<file path="src/rtl/gs_row_engine.sv">
// gs_row_engine: one Gauss-Seidel row update,
//   x_next = (b - sum_j a_j * x_j) * inv_diag
// folded over NMUL multipliers, with valid/ready on both sides.
// Build option: define GS_SAT_EN to clamp out-of-range results to the
// signed X_W range and flag o_sat; otherwise o_x wraps and o_sat is 0.
module gs_row_engine #(
  parameter int N        = 8,
  parameter int NMUL     = 1,
  parameter int A_W      = 8,
  parameter int X_W      = 32,
  parameter int X_FRAC   = 24,
  parameter int INV_W    = 32,
  parameter int INV_FRAC = 30
) (
  input  logic                   i_clk,
  input  logic                   i_reset,
  input  logic                   i_valid,
  output logic                   o_in_ready,
  input  logic [(N-1)*A_W-1:0]   i_a,
  input  logic [(N-1)*X_W-1:0]   i_x,
  input  logic [A_W-1:0]         i_b,
  input  logic [INV_W-1:0]       i_inv_diag,
  output logic                   o_valid,
  input  logic                   i_ready,
  output logic [X_W-1:0]         o_x,
  output logic                   o_sat
);

  localparam int TERMS  = N - 1;
  localparam int K      = (TERMS + NMUL - 1) / NMUL;  // ACC cycles per row
  localparam int LANES  = K * NMUL;                    // terms padded to whole folds
  localparam int CNT_W  = (K > 1) ? $clog2(K) : 1;
  localparam int PROD_W = A_W + X_W;
  localparam int ACC_W  = A_W + X_W + $clog2(N) + 1;
  localparam int P_W    = ACC_W + INV_W;

  // Rounding constant: half an LSB of the result, i.e. round half toward +inf.
  localparam logic signed [P_W-1:0] HALF = P_W'(1) << (INV_FRAC - 1);
`ifdef GS_SAT_EN
  localparam logic signed [P_W-1:0] X_MAX = (P_W'(1) << (X_W - 1)) - P_W'(1);
  localparam logic signed [P_W-1:0] X_MIN = ~X_MAX;
`endif

  typedef enum logic [1:0] {IDLE, ACC, SCALE, OUT} state_t;

  state_t                    state_q, state_d;
  logic [CNT_W-1:0]          cnt_q, cnt_d;
  logic signed [ACC_W-1:0]   acc_q, acc_d;
  logic signed [INV_W-1:0]   inv_q, inv_d;
  logic signed [A_W-1:0]     a_q [LANES];
  logic signed [A_W-1:0]     a_d [LANES];
  logic signed [X_W-1:0]     x_q [LANES];
  logic signed [X_W-1:0]     x_d [LANES];
  logic [X_W-1:0]            o_x_q, o_x_d;
  logic                      o_sat_q, o_sat_d;

  logic signed [ACC_W-1:0]   lane_sum;
  logic signed [P_W-1:0]     p;
  logic signed [P_W-1:0]     rounded;
  logic signed [P_W-1:0]     r;

  // Upper bits of r only matter for the clamp decision.
  logic unused_r_hi;
  assign unused_r_hi = ^r[P_W-1:X_W];

  // Next-state, datapath and result computation.
  always_comb begin
    // NOTE: every variable gets a default first, so no path leaves one
    // unassigned and no latch is inferred.
    state_d  = state_q;
    cnt_d    = cnt_q;
    acc_d    = acc_q;
    inv_d    = inv_q;
    a_d      = a_q;
    x_d      = x_q;
    o_x_d    = o_x_q;
    o_sat_d  = o_sat_q;

    // Lanes 0..NMUL-1 always hold the terms for the current fold; the
    // operand registers shift down by NMUL each ACC cycle, padding with 0.
    lane_sum = '0;
    for (int l = 0; l < NMUL; l++) begin
      lane_sum = lane_sum + ACC_W'(PROD_W'(a_q[l]) * PROD_W'(x_q[l]));
    end

    p       = P_W'(acc_q) * P_W'(inv_q);
    rounded = p + HALF;
    r       = rounded >>> INV_FRAC;

    unique case (state_q)
      IDLE: begin
        if (i_valid) begin
          for (int i = 0; i < TERMS; i++) begin
            a_d[i] = i_a[(TERMS-1-i)*A_W +: A_W];
            x_d[i] = i_x[(TERMS-1-i)*X_W +: X_W];
          end
          for (int i = TERMS; i < LANES; i++) begin
            a_d[i] = '0;
            x_d[i] = '0;
          end
          acc_d   = ACC_W'($signed(i_b)) <<< X_FRAC;
          inv_d   = $signed(i_inv_diag);
          cnt_d   = '0;
          state_d = ACC;
        end
      end
      ACC: begin
        acc_d = acc_q - lane_sum;
        for (int i = 0; i < LANES - NMUL; i++) begin
          a_d[i] = a_q[i+NMUL];
          x_d[i] = x_q[i+NMUL];
        end
        for (int i = LANES - NMUL; i < LANES; i++) begin
          a_d[i] = '0;
          x_d[i] = '0;
        end
        cnt_d = cnt_q + CNT_W'(1);
        if (cnt_q == CNT_W'(K - 1)) begin
          state_d = SCALE;
        end
      end
      SCALE: begin
`ifdef GS_SAT_EN
        if (r > X_MAX) begin
          o_x_d   = X_MAX[X_W-1:0];
          o_sat_d = 1'b1;
        end else if (r < X_MIN) begin
          o_x_d   = X_MIN[X_W-1:0];
          o_sat_d = 1'b1;
        end else begin
          o_x_d   = r[X_W-1:0];
          o_sat_d = 1'b0;
        end
`else
        o_x_d   = r[X_W-1:0];
        o_sat_d = 1'b0;
`endif
        state_d = OUT;
      end
      OUT: begin
        if (i_ready) begin
          state_d = IDLE;
        end
      end
      default: state_d = IDLE;
    endcase
  end

  // Control and result registers, cleared by reset.
  always_ff @(posedge i_clk or posedge i_reset) begin
    // NOTE: sequential state uses non-blocking assignments so every flop
    // samples the pre-edge values of the others.
    if (i_reset) begin
      state_q <= IDLE;
      cnt_q   <= '0;
      acc_q   <= '0;
      o_x_q   <= '0;
      o_sat_q <= 1'b0;
    end else begin
      state_q <= state_d;
      cnt_q   <= cnt_d;
      acc_q   <= acc_d;
      o_x_q   <= o_x_d;
      o_sat_q <= o_sat_d;
    end
  end

  // Operand registers, loaded on accept before any use.
  always_ff @(posedge i_clk) begin
    // NOTE: operand storage has no reset; it is always written in IDLE
    // before ACC reads it, so a reset would only add fan-out.
    inv_q <= inv_d;
    a_q   <= a_d;
    x_q   <= x_d;
  end

  assign o_in_ready = (state_q == IDLE);
  assign o_valid    = (state_q == OUT);
  assign o_x        = o_x_q;
  assign o_sat      = o_sat_q;

endmodule
</file>
<file path="config.mk">
export PLATFORM = asap7
export DESIGN_NAME = gs_row_engine
export DESIGN_NICKNAME = d
export VERILOG_FILES = /design/src/rtl/gs_row_engine.sv
export SDC_FILE = /design/constraint.sdc
export NUM_CORES = 2
export LEC_CHECK = 0
export BUFFER_PORTS_ARGS = -buffer_cell BUFx2_ASAP7_75t_R
export CAP_MARGIN = 10
export CORE_ASPECT_RATIO = 0.9
export CORE_MARGIN = 1.5
export CORE_UTILIZATION = 49
export CORNER = TC
export CTS_CLUSTER_DIAMETER = 15
export DETAILED_ROUTE_END_ITERATION = 8
export PLACE_DENSITY = 0.68
export SYNTH_ARGS = -nofsm -noshare
export SYNTH_HDL_FRONTEND = slang
export SYNTH_SLANG_ARGS = --single-unit
export TNS_END_PERCENT = 30
</file>
<file path="constraint.sdc">
# times in ps, capacitances in fF
create_clock -name i_clk -period 1190 [get_ports i_clk]
set_clock_uncertainty 15 [all_clocks]
set_input_delay 0 -clock i_clk [delete_from_list [all_inputs] [get_ports i_clk]]
set_output_delay 0 -clock i_clk [all_outputs]
set_load 2 [all_outputs]
</file>
<file path="asap7_excerpts/config.mk">
# From asap7/config.mk (excerpt)
# The design's config.mk overrides what is set with ?=.
export DONT_USE_CELLS          = *x1p*_ASAP7* *xp*_ASAP7*
export DONT_USE_CELLS          += SDF* ICG*
export PLACE_DENSITY ?= 0.60
export MIN_ROUTING_LAYER       ?= M2
export MIN_CLK_ROUTING_LAYER   ?= M4
export MAX_ROUTING_LAYER       ?= M7
</file>
<file path="asap7_excerpts/tech.lef">
# From asap7/lef/asap7_tech_1x_201209.lef (excerpt)
LAYER M2
  TYPE ROUTING ;
  DIRECTION HORIZONTAL ;
  WIDTH 0.018 ;
  PITCH 0.045 0.036 ;
END M2
LAYER M3
  TYPE ROUTING ;
  DIRECTION VERTICAL ;
  PITCH 0.036 ;
  WIDTH 0.018 ;
END M3
LAYER M4
  TYPE ROUTING ;
  DIRECTION HORIZONTAL ;
  PITCH 0.048 ;
  WIDTH 0.024 ;
END M4
LAYER M5
  TYPE ROUTING ;
  DIRECTION VERTICAL ;
  PITCH 0.048 ;
  WIDTH 0.024 ;
END M5
LAYER M6
  TYPE ROUTING ;
  DIRECTION HORIZONTAL ;
  PITCH 0.064 ;
  WIDTH 0.032 ;
END M6
LAYER M7
  TYPE ROUTING ;
  DIRECTION VERTICAL ;
  PITCH 0.064 ;
  WIDTH 0.032 ;
  TYPE ROUTING ;
  DIRECTION VERTICAL ;
END M7
# From asap7/lef/asap7sc7p5t_28_R_1x_220121a.lef (excerpt)
SITE asap7sc7p5t
  CLASS CORE ;
  SIZE 0.054 BY 0.270 ;
END asap7sc7p5t
</file>
<file path="asap7_excerpts/setRC.tcl">
# From asap7/setRC.tcl (excerpt)
# Resistance in kohm and capacitance in fF, per um of wire. Final timing uses extracted values instead.
set_layer_rc -layer M2 -resistance 4.62311E-02 -capacitance 1.84542E-01
set_layer_rc -layer M3 -resistance 3.63251E-02 -capacitance 1.53955E-01
set_layer_rc -layer M4 -resistance 2.03083E-02 -capacitance 1.89434E-01
set_layer_rc -layer M5 -resistance 1.93005E-02 -capacitance 1.71593E-01
set_layer_rc -layer M6 -resistance 1.18619E-02 -capacitance 1.76146E-01
set_layer_rc -layer M7 -resistance 1.25311E-02 -capacitance 1.47030E-01
set_wire_rc -signal -resistance 3.23151E-02 -capacitance 1.73323E-01
set_wire_rc -clock -resistance 5.13971E-02 -capacitance 1.44549E-01
</file>
<file path="asap7_excerpts/cells.lib">
/* Parts of the Liberty data used for synthesis and timing (excerpt, values as in the source). It
   holds, for a selection of cell families, the type with the most total area after synthesis. Some
   cells of the worst setup path after synthesis are included. Some of that path's arcs have their
   delay table, with only the index points near the path's slews and loads. Of an arc's conditions,
   only those that set its delay on the path are kept. All files have the units and conditions of
   the first. Other cells, attributes and tables are omitted. */
/* asap7/lib/NLDM/asap7sc7p5t_INVBUF_RVT_TT_nldm_220122.lib.gz */
library (asap7sc7p5t_INVBUF_RVT_TT_nldm_211120) {
  delay_model : table_lookup;
  capacitive_load_unit (1,ff);
  leakage_power_unit : "1pW";
  time_unit : "1ps";
  voltage_unit : "1V";
  input_threshold_pct_fall : 50;
  input_threshold_pct_rise : 50;
  nom_temperature : 25;
  nom_voltage : 0.7;
  output_threshold_pct_fall : 50;
  output_threshold_pct_rise : 50;
  slew_lower_threshold_pct_fall : 10;
  slew_lower_threshold_pct_rise : 10;
  slew_upper_threshold_pct_fall : 90;
  slew_upper_threshold_pct_rise : 90;
  operating_conditions (PVT_0P7V_25C) {
    process : 1;
    temperature : 25;
    voltage : 0.7;
  }
  lu_table_template (delay_template_7x7_x1) {
    variable_1 : input_net_transition;
    variable_2 : total_output_net_capacitance;
  }
  cell (BUFx2_ASAP7_75t_R) {
    area : 0.0729;
    pin (Y) {
      direction : output;
      function : "A";
      max_capacitance : 92.16;
      timing () {
        related_pin : "A";
        timing_sense : positive_unate;
        timing_type : combinational;
        cell_rise (delay_template_7x7_x1) {
          index_1 ("5, 10, 20, 40, 80");
          index_2 ("2.88, 5.76, 11.52, 23.04");
          values ( \
            "20.4947, 26.5415, 38.1179, 60.9729", \
            "22.2233, 28.3809, 39.8884, 62.7182", \
            "25.515, 31.5351, 43.0399, 65.9169", \
            "31.04, 37.1229, 48.6769, 71.4952", \
            "38.488, 44.615, 56.2311, 79.1033" \
          );
        }
      }
    }
    pin (A) {
      direction : input;
      capacitance : 0.534279;
    }
  }
  cell (INVx1_ASAP7_75t_R) {
    area : 0.04374;
    leakage_power () {
      value : 51.1588;
    }
    pin (Y) {
      direction : output;
      function : "!A";
      max_capacitance : 46.08;
    }
    pin (A) {
      direction : input;
      capacitance : 0.619928;
    }
  }
}
/* asap7/lib/NLDM/asap7sc7p5t_SEQ_RVT_TT_nldm_220123.lib */
library (asap7sc7p5t_SEQ_RVT_TT_nldm_220123) {
  cell (DFFHQNx1_ASAP7_75t_R) {
    area : 0.2916;
    leakage_power () {
      value : 229.737;
    }
    pin (QN) {
      direction : output;
      function : "IQN";
      max_capacitance : 46.08;
    }
    pin (CLK) {
      direction : input;
      capacitance : 0.474736;
    }
    pin (D) {
      direction : input;
      capacitance : 0.558822;
    }
    ff (IQN,IQNN) {
      clocked_on : "CLK";
      next_state : "!D";
    }
  }
}
/* asap7/lib/NLDM/asap7sc7p5t_SIMPLE_RVT_TT_nldm_211120.lib.gz */
library (asap7sc7p5t_SIMPLE_RVT_TT_nldm_211120) {
  lu_table_template (delay_template_7x7_x1) {
    variable_1 : input_net_transition;
    variable_2 : total_output_net_capacitance;
  }
  cell (AND4x1_ASAP7_75t_R) {
    area : 0.10206;
    pin (Y) {
      direction : output;
      function : "(A * B * C * D)";
      max_capacitance : 46.08;
      timing () {
        related_pin : "D";
        timing_sense : positive_unate;
        timing_type : combinational;
        cell_fall (delay_template_7x7_x1) {
          index_1 ("5, 10, 20");
          index_2 ("0.72, 1.44");
          values ( \
            "15.9667, 18.724", \
            "17.7459, 20.509", \
            "21.4189, 24.1359" \
          );
        }
      }
    }
    pin (A) {
      direction : input;
      capacitance : 0.59462;
    }
    pin (B) {
      direction : input;
      capacitance : 0.552521;
    }
    pin (C) {
      direction : input;
      capacitance : 0.549304;
    }
    pin (D) {
      direction : input;
      capacitance : 0.567779;
    }
  }
  cell (FAx1_ASAP7_75t_R) {
    area : 0.20412;
    leakage_power () {
      value : 212.189;
    }
    pin (CON) {
      direction : output;
      function : "(!A * !B) + (!A * !CI) + (!B * !CI)";
      max_capacitance : 46.08;
      timing () {
        related_pin : "B";
        timing_sense : negative_unate;
        timing_type : combinational;
        when : "(A * !CI)";
        cell_fall (delay_template_7x7_x1) {
          index_1 ("20, 40");
          index_2 ("0.72, 1.44");
          values ( \
            "20.4718, 24.7767", \
            "26.1427, 31.0518" \
          );
        }
      }
    }
    pin (SN) {
      direction : output;
      function : "(A * B * !CI) + (A * !B * CI) + (!A * B * CI) + (!A * !B * !CI)";
      max_capacitance : 46.08;
    }
    pin (A) {
      direction : input;
      capacitance : 1.82696;
    }
    pin (B) {
      direction : input;
      capacitance : 1.99671;
    }
    pin (CI) {
      direction : input;
      capacitance : 1.49446;
    }
  }
  cell (NOR2x1_ASAP7_75t_R) {
    area : 0.08748;
    leakage_power () {
      value : 82.0628;
    }
    pin (Y) {
      direction : output;
      function : "(!A * !B)";
      max_capacitance : 46.08;
    }
    pin (A) {
      direction : input;
      capacitance : 1.00136;
    }
    pin (B) {
      direction : input;
      capacitance : 1.01718;
    }
  }
  cell (XNOR2x2_ASAP7_75t_R) {
    area : 0.16038;
    pin (Y) {
      direction : output;
      function : "(A * B) + (!A * !B)";
      max_capacitance : 92.16;
      timing () {
        related_pin : "B";
        timing_sense : negative_unate;
        timing_type : combinational;
        when : "!A";
        cell_fall (delay_template_7x7_x1) {
          index_1 ("10, 20");
          index_2 ("1.44, 2.88");
          values ( \
            "35.6131, 39.2336", \
            "38.2382, 41.883" \
          );
        }
      }
    }
    pin (A) {
      direction : input;
      capacitance : 0.972655;
    }
    pin (B) {
      direction : input;
      capacitance : 0.940348;
    }
  }
}
</file>
; ---- The excerpt's cells in the synthesized netlist
[synth_cells_by_type]
columns = cell_type, count, area_um2
row1 = FAx1, 1405, 286.789
row2 = INVx1, 2692, 117.748
row3 = NOR2x1, 1326, 115.998
row4 = DFFHQNx1, 312, 90.979
row5 = XNOR2x2, 317, 50.840
row6 = BUFx2, 549, 40.022
row7 = AND4x1, 12, 1.225
row8 = other types (38), 2359, 272.311
row9 = total, 8972, 975.912

; ---- Cell delays on the worst setup path before layout
; No wires, ideal clock.
[synth_launch]
kind = flip-flop to flip-flop
launch_clock_arrival_ps = 0.0
[synth_path_arcs]
columns = cell_type, arc, edges, in_slew_ps, load_fF, cell_delay_ps, out_arrival_ps
row1 = DFFHQNx1, CLK->QN, rise->rise, 0.0, 0.53, 43.9, 43.9
row2 = BUFx2, A->Y, rise->rise, 16.1, 6.04, 30.9, 74.8
row3 = BUFx2, A->Y, rise->rise, 30.2, 7.60, 38.1, 112.9
row4 = BUFx2, A->Y, rise->rise, 37.1, 8.37, 41.5, 154.4
row5 = BUFx2, A->Y, rise->rise, 40.5, 9.64, 45.0, 199.4
row6 = NOR2x1, A->Y, rise->fall, 46.0, 1.83, 24.8, 224.2
row7 = FAx1, A->SN, fall->fall, 25.8, 0.62, 41.7, 265.9
row8 = INVx1, A->Y, fall->rise, 26.1, 2.00, 19.4, 285.2
row9 = FAx1, B->CON, rise->fall, 23.8, 0.62, 20.9, 306.2
row10 = FAx1, CON->SN, fall->rise, 23.7, 0.62, 16.8, 323.0
row11 = INVx1, A->Y, rise->fall, 33.6, 1.83, 18.1, 341.0
row12 = FAx1, A->CON, fall->rise, 20.1, 1.82, 32.7, 373.8
row13 = [11 not listed], -, -, -, -, -, -
row14 = XNOR2x2, A->Y, fall->rise, 55.3, 1.69, 39.7, 784.1
row15 = AND4x1, A->Y, rise->rise, 14.8, 1.54, 33.5, 817.5
row16 = AND3x1, C->Y, rise->rise, 21.7, 0.62, 25.8, 843.3
row17 = INVx1, A->Y, rise->fall, 12.1, 1.37, 10.6, 853.9
row18 = OA21x2, A1->Y, fall->fall, 12.2, 0.55, 23.5, 877.4
row19 = AND4x1, D->Y, fall->fall, 8.4, 0.57, 16.6, 894.0
row20 = AO21x1, A2->Y, fall->fall, 7.6, 2.17, 25.3, 919.3
row21 = AO21x2, A1->Y, fall->fall, 19.2, 2.94, 32.3, 951.6
row22 = OA31x2, A1->Y, fall->fall, 16.4, 2.49, 29.4, 981.0
row23 = OAI21x1, A1->Y, fall->rise, 17.0, 0.94, 14.9, 996.0
row24 = XNOR2x2, B->Y, rise->fall, 17.9, 0.57, 35.5, 1031.5
row25 = AO21x2, A2->Y, fall->fall, 9.1, 0.56, 22.6, 1054.0
[synth_path_end]
t_arrival_ps = 1054.0
required_time_ps = 1166.5
path_slack_ps = 112.5

==> flow_summary.json <==
{
  "setup-violations-final": 0,
  "grtUsagem3_pct": 29.61,
  "post_synth_num_cell_types": 45,
  "slew_headroom_pct": -31.06,
  "sequential_cell_area_fraction_in_the_yosys_report_pct": 12.47,
  "critical_path_peak_fanout": 26,
  "drt-initial-drc-count": 1980,
  "placeableCoreArea_um2": 1979,
  "diodes": 0,
  "grt_pass1_vias": 77193,
  "placed_cell_area_um2": 1002,
  "avg_inst_size_synth_um2": 0.1088,
  "place_ws_ps": 52.51,
  "crit_path_top_delay_cell": "FAx1_ASAP7_75t_R",
  "num_rows": 156,
  "syn_inst": 8972,
  "via_per_inst": 6.867,
  "cp-end-kind": "flop",
  "grt_remaining_overflow": 0,
  "ioPinCount": 359,
  "global_route.usage.total_pct": 14.48,
  "timing.final.crit_period_ps": 1137,
  "critical_path_arrival_ps": 1194,
  "yosys_warnings": 1,
  "final-hold-violation-count": 0,
  "required_time_of_the_critical_path_ps": 1247,
  "cp.buffers_inverters": 8,
  "initial_utilization_pct": 49.32,
  "synth_top_cell_area_share_pct": 29.39,
  "postSynthRegisterBits": 393,
  "tightest_slew_ps": 419.4,
  "layout_commonest_cell": "INVx1_ASAP7_75t_R",
  "largest_net_degree_at_the_start_of_global_routing": 170,
  "place_hpwl_um": 18930,
  "violations": "slew limit",
  "finalSetupTns_ps": 0,
  "grtUsagem4_pct": 5.177,
  "fmaxAchievable_mhz": 879.2,
  "status": "finished, violations left",
  "synth_ff_type": "DFFHQNx1_ASAP7_75t_R",
  "floorplan.die.height_um": 45.34,
  "detail_route.wirelength_um": 27120,
  "place_congestion": 0.6201,
  "timing.hold.worst.class": "input pin to flop",
  "drive_above_1_share_pct": 37.65,
  "detail_route.first_pass.iterations": 7,
  "cts.root.buffer_cell": "BUFx16f_ASAP7_75t_R",
  "asyncSetResetFlopFracSynth_pct": 20.61,
  "die_area_um2": 2269,
  "grt_setup_unrepaired": "no",
  "area_growth_pct": 18.88,
  "timing.critical_path.from_type": "flop",
  "post_synth_main_area_contributors": "FAx1_ASAP7_75t_R (29%), INVx1_ASAP7_75t_R (12%), NOR2x1_ASAP7_75t_R (12%), DFFHQNx1_ASAP7_75t_R (9.3%), XNOR2x2_ASAP7_75t_R (5.2%)",
  "clock_tree.buffer_depth": 3,
  "cts_max_level": 1,
  "final_net_count": 12782,
  "finish.instance_area_um2": 1160,
  "tritoncts_num_sinks": 393,
  "slew_violations": 120,
  "syn_area_um2": 975.9,
  "final_min_period_over_clock_period_pct": 95.58,
  "cpLargestDelayFamily": "adder cells",
  "grt.m2_usage_pct": 32.26,
  "vias": 78737,
  "cts_tree": "built",
  "worst_skew_pair.late_latency_ps": 108,
  "crit_top_cell": "FAx1_ASAP7_75t_R",
  "postLayoutSetupSlackWorst_ps": 52.65,
  "global_route_wire_length_before_repair_um": 42270,
  "cts-buffers-inserted": 28,
  "drt.antenna.violating_nets": 0,
  "chipWidth_um": 50.04,
  "routedWlPerCell_um": 2.365,
  "max_cap_viol_count": 0,
  "critical_path.max_stage_delay_ps": 118,
  "cts.reportedPaths.clkPinSlew_ps": 16,
  "fin_worst_hold_slack_ps": 6.086,
  "critical_path_class": "flop to flop",
  "post-route-drc-count": 0,
  "port_buffers": 357,
  "leading_cell_types_in_the_layout_fill_and_taps_excluded": "INVx1_ASAP7_75t_R (2691), BUFx2_ASAP7_75t_R (2271), FAx1_ASAP7_75t_R (1405)",
  "synth_largest_area_cell": "FAx1_ASAP7_75t_R",
  "grt_busiest_layer": "M2"
}
## cells in the mapped netlist, types with 99 or more instances
| cell type | instances |
|---|---|
| OR2x2_ASAP7_75t_R | 391 |
| FAx1_ASAP7_75t_R | 1405 |
| BUFx2_ASAP7_75t_R | 549 |
| OA211x2_ASAP7_75t_R | 258 |
| NAND2x1_ASAP7_75t_R | 322 |
| MAJx2_ASAP7_75t_R | 156 |
| AO21x1_ASAP7_75t_R | 133 |
| AND2x2_ASAP7_75t_R | 161 |
| OA21x2_ASAP7_75t_R | 113 |
| DFFHQNx1_ASAP7_75t_R | 312 |
| NOR2x1_ASAP7_75t_R | 1326 |
| INVx1_ASAP7_75t_R | 2692 |
| AOI21x1_ASAP7_75t_R | 262 |
| OR3x1_ASAP7_75t_R | 99 |
| XNOR2x2_ASAP7_75t_R | 317 |
| XOR2x2_ASAP7_75t_R | 149 |
## worst register-to-register path: stages, from the launching register on
cell and delay [ps]:
DFFHQNx2_ASAP7_75t_R 108, BUFx10_ASAP7_75t_R 69, NOR2x1_ASAP7_75t_R 56, FAx1_ASAP7_75t_R 48, INVx1_ASAP7_75t_R 20, FAx1_ASAP7_75t_R 43
INVx1_ASAP7_75t_R 20, FAx1_ASAP7_75t_R 42, INVx1_ASAP7_75t_R 19, FAx1_ASAP7_75t_R 42, INVx1_ASAP7_75t_R 17, FAx1_ASAP7_75t_R 43
INVx1_ASAP7_75t_R 20, FAx1_ASAP7_75t_R 49, INVx1_ASAP7_75t_R 24, FAx1_ASAP7_75t_R 66, INVx1_ASAP7_75t_R 29, FAx1_ASAP7_75t_R 118
XOR2x2_ASAP7_75t_R 67, NAND2x1_ASAP7_75t_R 19, OR3x1_ASAP7_75t_R 37, OR3x1_ASAP7_75t_R 35, OR3x1_ASAP7_75t_R 29, OA211x2_ASAP7_75t_R 35
XNOR2x2_ASAP7_75t_R 29, OA21x2_ASAP7_75t_R 20
## final timing paths
path	slack [ps]	end	cells past startpoint	from
min in group asynchronous	14	acc_q[16]$_DFFE_PP0P_	7	i_reset
max in group asynchronous	1062	o_x[1]$_DFFE_PP0P_	7	i_reset
max reg2reg	53	o_x[27]$_DFFE_PP0P_	25	inv_q[15]$_DFFE_PP_
max	53	o_x[27]$_DFFE_PP0P_	25	inv_q[15]$_DFFE_PP_
min reg2reg	53	a_q[40]$_DFFE_PP_	2	a_q[40]$_DFFE_PP_
min	6	inv_q[31]$_DFFE_PP_	7	i_inv_diag[31]
## cell families (layout without fill, tap and decap cells)
group                    count (synthesis)  count (layout)  share of synthesized area (%)
other                                    2              82                       0.008964
adder cells (fa/ha/maj)               1561            1561                          31.48
AO/OA/AOI/OAI                          907             907                          10.46
buffers and inverters                 3245            5268                          16.21
AND/OR/NAND/NOR                       2389            2389                          21.55
XOR/XNOR                               475             475                          7.820
flip-flops                             393             393                          12.47
## metrics by stage
step / util [%] / cells
after floorplan: - / 9052
after global placement: 50.65 / 9498
after detailed placement: 50.65 / 9498
after CTS: 58.61 / 11461
after global routing: 58.63 / 11466
final: 58.63 / 11466
## sequential cells by signal (all words and copies together) (netlist names)
register	cells
state_q	2
x_q	224
cnt_q	3
inv_q	32
a_q	56
o_x	32
acc_q	44
## cell type report
cell class                 count  area [um^2]
timing repair buffer        2524        191.3
tap                          391        11.40
tie                           82        3.587
sequential                   393        122.2
clock inverter                18        4.607
fill                        9381        818.7
inverter                    2692        117.8
clock buffer                  34        13.41
multi-input combinational   5332        695.9
## layer usage
| layer | part of all wire, % | wire length [um] |
|---|---|---|
| M2 | 30 | 8175 |
| M3 | 49 | 13360 |
| M4 | 16 | 4380 |
| M5 | 4.2 | 1133 |
| M6 | 0.092 | 25 |
| M7 | 0.19 | 51 |
## repair_timing
item / 4_1_cts / 5_1_grt
setup buffers: 0 / 2
hold buffers: 1911 / 3
endpoints found under the setup margin: 0 / 5
hold endpoints to repair: 392 / 3
resized for setup: 0 / 1
Power is not shown: default switching activity piles up to over one toggle a cycle in this logic, so the estimate is an artifact.
